===== src/rtl/mips_pkg.sv =====
// mips_pkg: shared word/entry types and default store-buffer depth.
package mips_pkg;
    typedef logic [31:0] word_t;
    typedef struct packed {
        word_t addr;
        word_t data;
    } sb_entry_t;
    localparam int SB_DEPTH = 4;
endpackage


===== src/rtl/sb_fwd_match.sv =====
// sb_fwd_match: compares a load address against every valid entry and
// returns the data of the youngest match (closest to tail).
module sb_fwd_match #(
    parameter int DEPTH  = 4,
    parameter int ADDR_W = 32,
    parameter int DATA_W = 32,
    parameter int PTR_W  = $clog2(DEPTH)
) (
    input  logic [DEPTH-1:0][ADDR_W-1:0] addr_i,
    input  logic [DEPTH-1:0][DATA_W-1:0] data_i,
    input  logic [DEPTH-1:0]             valid_i,
    input  logic [PTR_W-1:0]             tail_i,
    input  logic [ADDR_W-1:0]            ld_addr_i,
    output logic                         hit_o,
    output logic [DATA_W-1:0]            data_o
);
    logic [PTR_W-1:0] idx;

    // Walk backwards from the newest entry; the first match is the youngest.
    always_comb begin
        hit_o  = 1'b0;
        data_o = '0;
        idx    = '0;
        for (int k = 0; k < DEPTH; k++) begin
            idx = tail_i - PTR_W'(k + 1);
            if (!hit_o && valid_i[idx] && addr_i[idx] == ld_addr_i) begin
                hit_o  = 1'b1;
                data_o = data_i[idx];
            end
        end
    end
endmodule


===== src/rtl/store_buffer.sv =====
// store_buffer: posted-write queue draining into data_memory when no load uses the port.
// Forwarding to loads is compiled in with STORE_BUFFER_FWD_EN; otherwise a matching load stalls stores.
module store_buffer import mips_pkg::*; #(
    parameter int DEPTH  = SB_DEPTH,
    parameter int ADDR_W = 32,
    parameter int DATA_W = 32
) (
    input  logic                         clk,
    input  logic                         rst,
    input  logic                         st_valid,
    input  logic [ADDR_W-1:0]            st_addr,
    input  logic [DATA_W-1:0]            st_data,
    output logic                         st_ready,
    input  logic                         ld_valid,
    input  logic [ADDR_W-1:0]            ld_addr,
    output logic                         fwd_hit,
    output logic [DATA_W-1:0]            fwd_data,
    output logic                         mem_write,
    output logic [ADDR_W-1:0]            mem_addr,
    output logic [DATA_W-1:0]            mem_wdata,
    input  logic                         drain_req,
    output logic                         drained,
    output logic [$clog2(DEPTH+1)-1:0]   count
);
    localparam int PTR_W = $clog2(DEPTH);
    localparam int CNT_W = $clog2(DEPTH+1);

    logic [DEPTH-1:0][ADDR_W-1:0] addr_q;
    logic [DEPTH-1:0][DATA_W-1:0] data_q;
    logic [PTR_W-1:0]             head_q, head_d, tail_q, tail_d, off;
    logic [CNT_W-1:0]             count_q, count_d;
    logic [DEPTH-1:0]             valid;
    logic                         push, pop, match_hit, unused_drain_req;
    logic [DATA_W-1:0]            match_data;

    assign unused_drain_req = drain_req;
    assign pop       = (count_q != '0) && !ld_valid;
    assign push      = st_valid && st_ready;
    assign mem_write = pop;
    assign mem_addr  = (count_q != '0) ? addr_q[head_q] : '0;
    assign mem_wdata = (count_q != '0) ? data_q[head_q] : '0;
    assign drained   = count_q == '0;
    assign count     = count_q;

    // An entry is live when its distance from head is below the occupancy.
    always_comb begin
        off   = '0;
        valid = '0;
        for (int i = 0; i < DEPTH; i++) begin
            off      = PTR_W'(i) - head_q;
            valid[i] = CNT_W'(off) < count_q;
        end
    end

    sb_fwd_match #(.DEPTH(DEPTH), .ADDR_W(ADDR_W), .DATA_W(DATA_W)) u_match (
        .addr_i    (addr_q),
        .data_i    (data_q),
        .valid_i   (valid),
        .tail_i    (tail_q),
        .ld_addr_i (ld_addr),
        .hit_o     (match_hit),
        .data_o    (match_data)
    );

`ifdef STORE_BUFFER_FWD_EN
    assign st_ready = count_q != CNT_W'(DEPTH);
    assign fwd_hit  = match_hit;
    assign fwd_data = match_data;
`else
    logic unused_match_data;
    assign unused_match_data = ^match_data;
    assign st_ready = (count_q != CNT_W'(DEPTH)) && !(ld_valid && match_hit);
    assign fwd_hit  = 1'b0;
    assign fwd_data = '0;
`endif

    always_comb begin
        head_d  = head_q + PTR_W'(pop);
        tail_d  = tail_q + PTR_W'(push);
        count_d = count_q + CNT_W'(push) - CNT_W'(pop);
    end

    always_ff @(posedge clk or posedge rst) begin
        if (rst) begin
            head_q  <= '0;
            tail_q  <= '0;
            count_q <= '0;
        end else begin
            head_q  <= head_d;
            tail_q  <= tail_d;
            count_q <= count_d;
        end
    end

    always_ff @(posedge clk) begin
        if (push) begin
            addr_q[tail_q] <= st_addr;
            data_q[tail_q] <= st_data;
        end
    end
endmodule


===== config.mk =====
export PLATFORM = ihp-sg13g2
export DESIGN_NAME = store_buffer
export DESIGN_NICKNAME = d
export VERILOG_FILES = /design/src/rtl/mips_pkg.sv /design/src/rtl/sb_fwd_match.sv /design/src/rtl/store_buffer.sv
export SDC_FILE = /design/constraint.sdc
export NUM_CORES = 1
export LEC_CHECK = 0
export BUFFER_PORTS_ARGS = -buffer_cell sg13g2_buf_2
export CELL_PAD_IN_SITES_DETAIL_PLACEMENT = 1
export CELL_PAD_IN_SITES_GLOBAL_PLACEMENT = 1
export CORE_ASPECT_RATIO = 1.25
export CORE_MARGIN = 20
export CORE_UTILIZATION = 44
export CTS_CLUSTER_DIAMETER = 80
export CTS_CLUSTER_SIZE = 4
export DETAILED_ROUTE_END_ITERATION = 16
export GPL_ROUTABILITY_DRIVEN = 0
export PLACE_DENSITY_LB_ADDON = 0.1
export SLEW_MARGIN = 25
export SYNTH_ARGS = -nofsm -noshare
export SYNTH_HDL_FRONTEND = slang
export SYNTH_SLANG_ARGS = --single-unit

===== constraint.sdc =====
create_clock -name clk -period 3.3 [get_ports clk]
set_input_delay 0.99 -clock clk [delete_from_list [all_inputs] [get_ports clk]]
set_output_delay 0.99 -clock clk [all_outputs]
set_load 0.02 [all_outputs]

==> flow_summary.toml, run 1 <==
[status]
status = "finished with violations"
violations = "fanout limit, setup timing"

[detailed_routing]
routedWlPerCell_um = 37.2
avgViaCountPerCell = 6.07
drc = 0
vias = 11600
ant_nets = 0
wl_um = 71100
drt_iter0_drc = 569
first_pass_iters = 4

[final_layout]
utilization = 0.545
nets = 1995
drive_above_1_share = 0.194
syn2layout_area_growth_pct = 22.0
antenna_cells = 0
final_common_cell = "mux2_1"
fin_cells = 1909
layout_common_cells = "mux2_1, dfrbpq_1, tiehi"

[clocking]
cts_tree = "done"
ctsRootBufferMaster = "buf_16"
path_clk_slew_ps = 20
clk_latency_ps = 330
cts_made_buffers = 84
hold_buffers = 0
cts_num_sinks = 263
clk_path_buf_depth = 3
cts_max_level = 4

[power_and_ir_drop]
power_density_mw_per_mm2 = 572
intPower_uw = 16000
power.total_uw = 22500
switching_share = 0.287
peakVddDrop_mv = 7.07
power_frac_seq = 0.338
switchingPower_uw = 6460
p_clk_frac = 0.253
p_comb_frac = 0.408
p_leak_uw = 2.23

[sta]
tightest_slew_ps = 472
skew_ps = 18.5
fmax_mhz = 293
slew_headroom = 0.812
setup_viol_count_final = 1
report.final.slew_viol_count = 0
rsz0062_at_grt = "true"
hold_viol_final = 0
finalCriticalPeriod_ps = 3420
drv_fanout = 1
layout_setup_ws_ps = -116
finalCritPeriodShare = 1.04

[floorplan]
design.portCount = 204
fp.dieW_um = 282
coreArea_sq_mm = 0.0721
start_util = 0.447
nWellTaps = 0
fp.dieArea_sq_mm = 0.0966
rows = 79
die_y_um = 343

[setup_path]
worstPathCellList = "buf_4 > buf_8 > xnor2_1 > nand4_1 > buf_2 > or4_1 > nor4_2 > a22oi_1 > buf_1 > a21o_2 > and2_1 > buf_4"
crit_required_ps = 2310
max_stage_delay_ps = 210
start_kind = "primary input"
crit_path_end_kind = "output pin"
cp_max_fo = 6
worstSetupPathType = "primary input to output pin"
critPathSlowestCell = "nand4_1"
worstPathArrival_ps = 2430
path_common_cell = "buf_4"
reg2reg_depth = 27

[synthesis]
avgSynthCellArea_sq_um = 23.0
synth_ff_type = "dfrbpq_1"
ys_types = 36
syn_area_sq_mm = 0.0322
yosysWarnings = 1
ys_seq_elements = 263
syn_inst = 1398
ys_seq_area_frac = 0.400

[grt]
use_metal4 = 0.000403
grt_busiest_layer = "Metal2"
track_usage = 0.0959
grt_overflow = 0
grt_pass1_wl_um = 104000
grt_pass1_vias = 12800
use_metal3 = 0.141
antenna_found_initial = 0
grtUsagemetal2 = 0.255
grt_max_degree = 17

[worst_hold_path]
hold_depth = 1
hp-class = "register to register"

[place]
io_buffers = 169
dpl.hpwl_um = 55200
placed_cells = 1774

[flow_run]
maxCapViolCount = 0
-- state kept, by name (all words and copies together) (netlist names) --
signal  flops
tail_q      2
count       3
addr_q    128
head_q      2
data_q    128
-- routing by layer --
layer,up-vias,wire length (um),part of all wire
Metal2,5404,41000,0.58
Metal3,125,29000,0.41
Metal1,6061,-,-
Metal4,0,1120,0.016
Metal5,-,0,0
-- what timing repair did --
action,in CTS,in global routing
setup buffers,42,9
hold endpoints to repair,0,0
endpoints found under the setup margin,42,4
gates resized for setup,20,40
pin swaps,8,33
-- Yosys cell counts, drive strengths merged (6+ instances only) --
cell type / number / area share
a21oi: 15 / 0.0042
a221oi: 7 / 0.0032
buf: 259 / 0.099
dfrbpq: 263 / 0.40
inv: 6 / 0.0012
mux2: 357 / 0.20
mux4: 141 / 0.17
nand2: 23 / 0.0053
nand2b: 19 / 0.0054
nand3: 12 / 0.0034
nand4: 25 / 0.0084
nor2: 11 / 0.0025
nor2b: 66 / 0.019
nor3: 7 / 0.0020
nor4: 8 / 0.0030
o21ai: 6 / 0.0017
or2: 12 / 0.0034
xnor2: 108 / 0.049
xor2: 28 / 0.013
-- power by group through the flow --
| stage | Combinational [uW] | Sequential [uW] | Clock, uW |
|---|---|---|---|
| after floorplan | 7810 | 6850 | 0 |
| after global placement | 9030 | 7550 | 0 |
| after detailed placement | 9100 | 7640 | 0 |
| after CTS | 9190 | 7620 | 5750 |
| after global routing | 9840 | 7800 | 5910 |
| final | 9190 | 7610 | 5700 |
-- logic make-up after synthesis --
family / Yosys count / share of synthesized area
AO/OA/AOI/OAI: 36 / 0.0120
buffers and inverters: 265 / 0.101
multiplexers: 498 / 0.368
flip-flops: 263 / 0.400
XOR/XNOR: 136 / 0.0613
other: 2 / 0.000451
AND/OR/NAND/NOR: 198 / 0.0578
-- through the flow --
stage	setup TNS (ps)	hold WS (ps)	instance area [sq um]	setup slack (ps)
final	-116	313	39300	-116
after global routing	-243	323	39300	-193
after CTS	-114	318	39200	-53.3
after detailed placement	-130	309	34300	-130
after global placement	-128	308	34300	-128
after floorplan	0	299	34300	187
-- final timing paths --
path / start / endpoint / slack [ps]
max in group asynchronous: rst / count[0] / 2190
hold reg to reg: data_q[14] / data_q[14] / 310
setup reg to reg: tail_q[0] / count[0] / 240
setup / recovery: ld_addr[30] / st_ready / -120
hold / removal: data_q[14] / data_q[14] / 310
min in group asynchronous: rst / head_q[1] / 1080
-- layout make-up --
| class | count | area [sq um] |
|---|---|---|
| repair buffers | 382 | 3710 |
| multi-input cells | 868 | 16200 |
| tie cells | 289 | 2100 |
| clock inverters | 4 | 23.6 |
| fillers | 4244 | 32800 |
| flip-flops and latches | 263 | 12900 |
| inverters | 6 | 38.1 |
| clock buffers | 97 | 4400 |
-- worst max-delay path, delay by kind of cell --
family	cells	cell delay, ps
xor gates and xnor gates	1	90
buffers and inverters	5	500
and+or+nand+nor	4	550
AOI/OAI and AO/OA	2	290
(Power assumes the default switching activity.)
==> inputs of run 2 (changes only) <==
--- a/config.mk
+++ b/config.mk
@@ -10,12 +10,11 @@
 export CELL_PAD_IN_SITES_GLOBAL_PLACEMENT = 1
 export CORE_ASPECT_RATIO = 1.25
 export CORE_MARGIN = 20
-export CORE_UTILIZATION = 44
+export CORE_UTILIZATION = 51
 export CTS_CLUSTER_DIAMETER = 80
 export CTS_CLUSTER_SIZE = 4
 export DETAILED_ROUTE_END_ITERATION = 16
-export GPL_ROUTABILITY_DRIVEN = 0
-export PLACE_DENSITY_LB_ADDON = 0.1
+export PLACE_DENSITY = 0.81
 export SLEW_MARGIN = 25
 export SYNTH_ARGS = -nofsm -noshare
 export SYNTH_HDL_FRONTEND = slang
==> flow_summary.toml, run 2 (synthesis gave the netlist of run 1 again) <==
[detailed_routing]
first_pass_iters = 5
ant_nets = 0
wl_um = 71800
drt_iter0_drc = 664
routedWlPerCell_um = 38.1
drc = 0
vias = 12000
avgViaCountPerCell = 6.35

[sta]
rsz0062_at_grt = "true"
setup_viol_count_final = 1
drv_fanout = 1
finalCriticalPeriod_ps = 3330
finalCritPeriodShare = 1.01
fmax_mhz = 300
hold_viol_final = 0
slew_headroom = 0.813
layout_setup_ws_ps = -30.6
tns_ps = -30.6
report.final.slew_viol_count = 0
skew_ps = 11.8
tightest_slew_ps = 469

[worst_hold_path]
hp-class = "register to register"

[grt]
grt_max_degree = 17
grt_overflow = 0
grt_pass1_wl_um = 104000
grt_pass1_vias = 12800
antenna_found_initial = 0
track_usage = 0.109

[power_and_ir_drop]
power_density_mw_per_mm2 = 579
power_frac_seq = 0.333
p_comb_frac = 0.418
intPower_uw = 16200
peakVddDrop_mv = 7.79
switching_share = 0.290
p_leak_uw = 1.60
switchingPower_uw = 6640
p_clk_frac = 0.249
power.total_uw = 22800

[setup_path]
crit_required_ps = 2310
start_kind = "primary input"
worstPathArrival_ps = 2340
worstSetupPathType = "primary input to output pin"
cp_max_fo = 6
crit_path_end_kind = "output pin"

[final_layout]
layout_common_cells = "mux2_1, dfrbpq_1, tiehi"
fin_cells = 1884
nets = 1971
fin_area_sq_mm = 0.0394
drive_above_1_share = 0.208
syn2layout_area_growth_pct = 22.4
final_common_cell = "mux2_1"
antenna_cells = 0

[place]
pre_cts_ws_ps = -231
io_buffers = 169
place_area_sq_mm = 0.0343
gp_congestion = 0.520
placed_cells = 1774
dpl.hpwl_um = 53200

[floorplan]
rows = 73
fp.dieArea_sq_mm = 0.0850
coreArea_sq_mm = 0.0620
die_y_um = 321
start_util = 0.520
nWellTaps = 0
fp.dieW_um = 265
design.portCount = 204

[clocking]
path_clk_slew_ps = 20
ctsRootBufferMaster = "buf_8"
hold_buffers = 0
clk_path_buf_depth = 3
cts_num_sinks = 263
cts_max_level = 4
cts_tree = "done"
clk_latency_ps = 400
cts_made_buffers = 84

[status]
status = "finished with violations"
violations = "fanout limit, setup timing"

[flow_run]
maxCapViolCount = 0
run 2: cell count changes in the layout (fill, tap and decap cells not counted), sizes merged:
cell  delta
inv      -1
buf     -24
run 2: repair_timing:
action	in CTS	in global routing
setup endpoints to repair	1	7
setup buffers	5	6
hold endpoints to repair	0	0
pin swaps	28	26
resized for setup	57	34
run 2: metrics by stage:
step                      utilization  hold slack (ps)
after floorplan                     -              299
after global placement          0.554              308
after detailed placement        0.554              310
after CTS                       0.631              319
after global routing            0.636              323
final                           0.636              315
run 2: power by group through the flow:
stage,Sequential (uW),Clock [uW],Combinational [uW]
finish,7610,5690,9550
detailed placement,7610,0,9070
CTS,7620,5720,9430
global route,7780,5880,10100
global placement,7510,0,8950
floorplan,6850,0,7810
run 2: path summary, 6_finish.rpt:
| kind | start | endpoint | slack (ps) | cells past startpoint |
|---|---|---|---|---|
| max | ld_addr[24] | st_ready | -30 | 10 |
| min | data_q[0] | data_q[0] | 310 | 1 |
| max reg2reg | tail_q[1] | addr_q[54] | 490 | 14 |
| min reg2reg | data_q[0] | data_q[0] | 310 | 1 |
| max in group asynchronous | rst | count[0] | 2290 | 2 |
| min in group asynchronous | rst | count[1] | 980 | 2 |
run 2: cell type report:
| type | count | area, sq um |
|---|---|---|
| clock buffer | 97 | 4380 |
| clock inverter | 3 | 20.0 |
| fill | 3426 | 22600 |
| inverter | 6 | 38.1 |
| multi-input combinational | 868 | 16200 |
| sequential | 263 | 12900 |
| tie | 289 | 2100 |
| timing repair buffer | 358 | 3810 |
run 2: layer usage:
metal	track usage	vias up	wire, um
Metal1	-	6009	-
Metal2	0.288	5725	40700
Metal3	0.158	226	29100
Metal4	0.00298	0	1880
Metal5	0	-	0
run 2: critical path: stages:
cell and delay, ps:
buf_2 80, buf_2 100, xor2_1 150, a21oi_2 100, nand4_1 210, nor4_2 200, a22oi_1 160, a21o_2 170
and2_1 100, buf_8 90
==> inputs of run 3 (changes only) <==
--- a/config.mk
+++ b/config.mk
@@ -10,11 +10,11 @@
 export CELL_PAD_IN_SITES_GLOBAL_PLACEMENT = 1
 export CORE_ASPECT_RATIO = 1.25
 export CORE_MARGIN = 20
-export CORE_UTILIZATION = 51
+export CORE_UTILIZATION = 46
 export CTS_CLUSTER_DIAMETER = 80
 export CTS_CLUSTER_SIZE = 4
 export DETAILED_ROUTE_END_ITERATION = 16
-export PLACE_DENSITY = 0.81
+export PLACE_DENSITY = 0.77
 export SLEW_MARGIN = 25
 export SYNTH_ARGS = -nofsm -noshare
 export SYNTH_HDL_FRONTEND = slang
==> constraint.sdc (replaced) <==
create_clock -name clk -period 2.7 [get_ports clk]
set_input_delay 0.81 -clock clk [delete_from_list [all_inputs] [get_ports clk]]
set_output_delay 0.81 -clock clk [all_outputs]
set_load 0.02 [all_outputs]
==> flow_summary.toml, run 3 (synthesis gave the netlist of run 1 again) <==
[detailed_routing]
drt-metal2-wl_um = 41500
routedWlPerCell_um = 37.4
dr_wl_metal3_um = 29700
drc = 0
first_pass_iters = 4
avgViaCountPerCell = 6.21
ant_nets = 0
wl_um = 73000
drt_iter0_drc = 672
vias = 12100
wl_metal4_um = 1850
top_layer_used = "Metal4"

[sta]
fmax_mhz = 325
rsz0062_at_grt = "true"
drv_fanout = 1
tightest_slew_ps = 446
setup_viol_count_final = 1
skew_ps = 10.7
finalCritPeriodShare = 1.14
report.final.slew_viol_count = 0
hold_viol_final = 0
slew_headroom = 0.822
finalCriticalPeriod_ps = 3070
layout_setup_ws_ps = -372

[final_layout]
layout_common_cells = "mux2_1, dfrbpq_1, tiehi"
drive_above_1_share = 0.216
nets = 2040
final_common_cell = "mux2_1"
antenna_cells = 0
fill_cells = 3884
fin_cells = 1953
syn2layout_area_growth_pct = 25.6

[grt]
grt_pass1_wl_um = 107000
antenna_found_initial = 0
grt_max_degree = 17
grt_overflow = 0
grt_pass1_vias = 13300
track_usage = 0.102

[setup_path]
worstPathArrival_ps = 2260
start_kind = "register"
worstSetupPathType = "register to output pin"
crit_required_ps = 1890
cp_max_fo = 7
crit_path_end_kind = "output pin"

[status]
status = "finished with violations"
violations = "fanout limit, setup timing"

[power_and_ir_drop]
p_leak_uw = 1.97
power_density_mw_per_mm2 = 698
power.total_uw = 28300
peakVddDrop_mv = 14.1

[clocking]
clk_latency_ps = 320
cts_made_buffers = 84
path_clk_slew_ps = 20
cts_num_sinks = 263
hold_buffers = 0
cts_tree = "done"
ctsRootBufferMaster = "buf_16"
cts_max_level = 4
clk_path_buf_depth = 3

[flow_run]
maxCapViolCount = 0

[place]
gp_congestion = 0.524
io_buffers = 169
placed_cells = 1832
dpl.hpwl_um = 55900

[worst_hold_path]
hp-class = "register to register"

[floorplan]
rows = 77
nWellTaps = 0
die_y_um = 336
fp.dieArea_sq_mm = 0.0929
start_util = 0.469
design.portCount = 204
coreArea_sq_mm = 0.0687
fp.dieW_um = 277
-- run 3: cell types whose count changed in the layout (fill, tap and decap cells not counted), sizes merged --
cell,delta
buf,+69
-- run 3: layout make-up --
type	count	area (sq um)	area share
clock buffers	97	4400	0.109
clock inverters	3	20.0	0.000493
inverters	6	38.1	0.000942
multi-input cells	868	16100	0.399
flip-flops and latches	263	12900	0.318
tie cells	289	2100	0.0518
repair buffers	427	4880	0.121
-- run 3: worst max-delay path, stage by stage (launching register included) --
cell      delay, ps
dfrbpq_2        210
buf_16          100
buf_8            70
mux4_1          230
xnor2_1          90
buf_2           110
nand4_1         110
buf_2           120
or4_1           220
nor4_2          120
a22oi_1         140
buf_1           100
a21o_2          140
and2_2          100
buf_8            80
-- run 3: path summary, 6_finish.rpt --
kind	from	to	slack, ps	cells past startpoint
max	tail_q[1]	st_ready	-370	14
min in group asynchronous	rst	tail_q[0]	880	2
min	data_q[46]	data_q[46]	310	1
max in group asynchronous	rst	head_q[1]	1800	2
max reg2reg	tail_q[1]	count[0]	0	23
min reg2reg	data_q[46]	data_q[46]	310	1
-- run 3: per-stage QoR --
step / util / setup TNS (ps) / worst slack, ps / hold WS [ps] / instance area (sq um)
global placement: 0.516 / -27460 / -336 / 308 / 35500
floorplan: - / 0 / 1.22 / 299 / 34300
finish: 0.589 / -372 / -372 / 314 / 40500
CTS: 0.587 / -1310 / -346 / 318 / 40400
detailed placement: 0.516 / -34870 / -344 / 309 / 35500
global route: 0.589 / -6170 / -530 / 318 / 40500
-- run 3: power breakdown --
part	switching, uW	total, uW	internal (uW)
combinational	5100	12100	6960
sequential	1250	9240	7990
clock	1770	6970	5190
total	8120	28300	20100
-- run 3: routing by layer --
metal,vias to the layer above,GRT usage
Metal3,218,0.148
Metal2,5760,0.273
Metal1,6148,-
Metal4,0,0.00231
Metal5,-,0
-- run 3: repair_timing --
action                                 4_1_cts  5_1_grt
setup buffers                               21        9
gates resized for setup                     42       25
endpoints found under the hold margin        0        0
pin swaps                                   23       12
setup endpoints to repair                   55      206
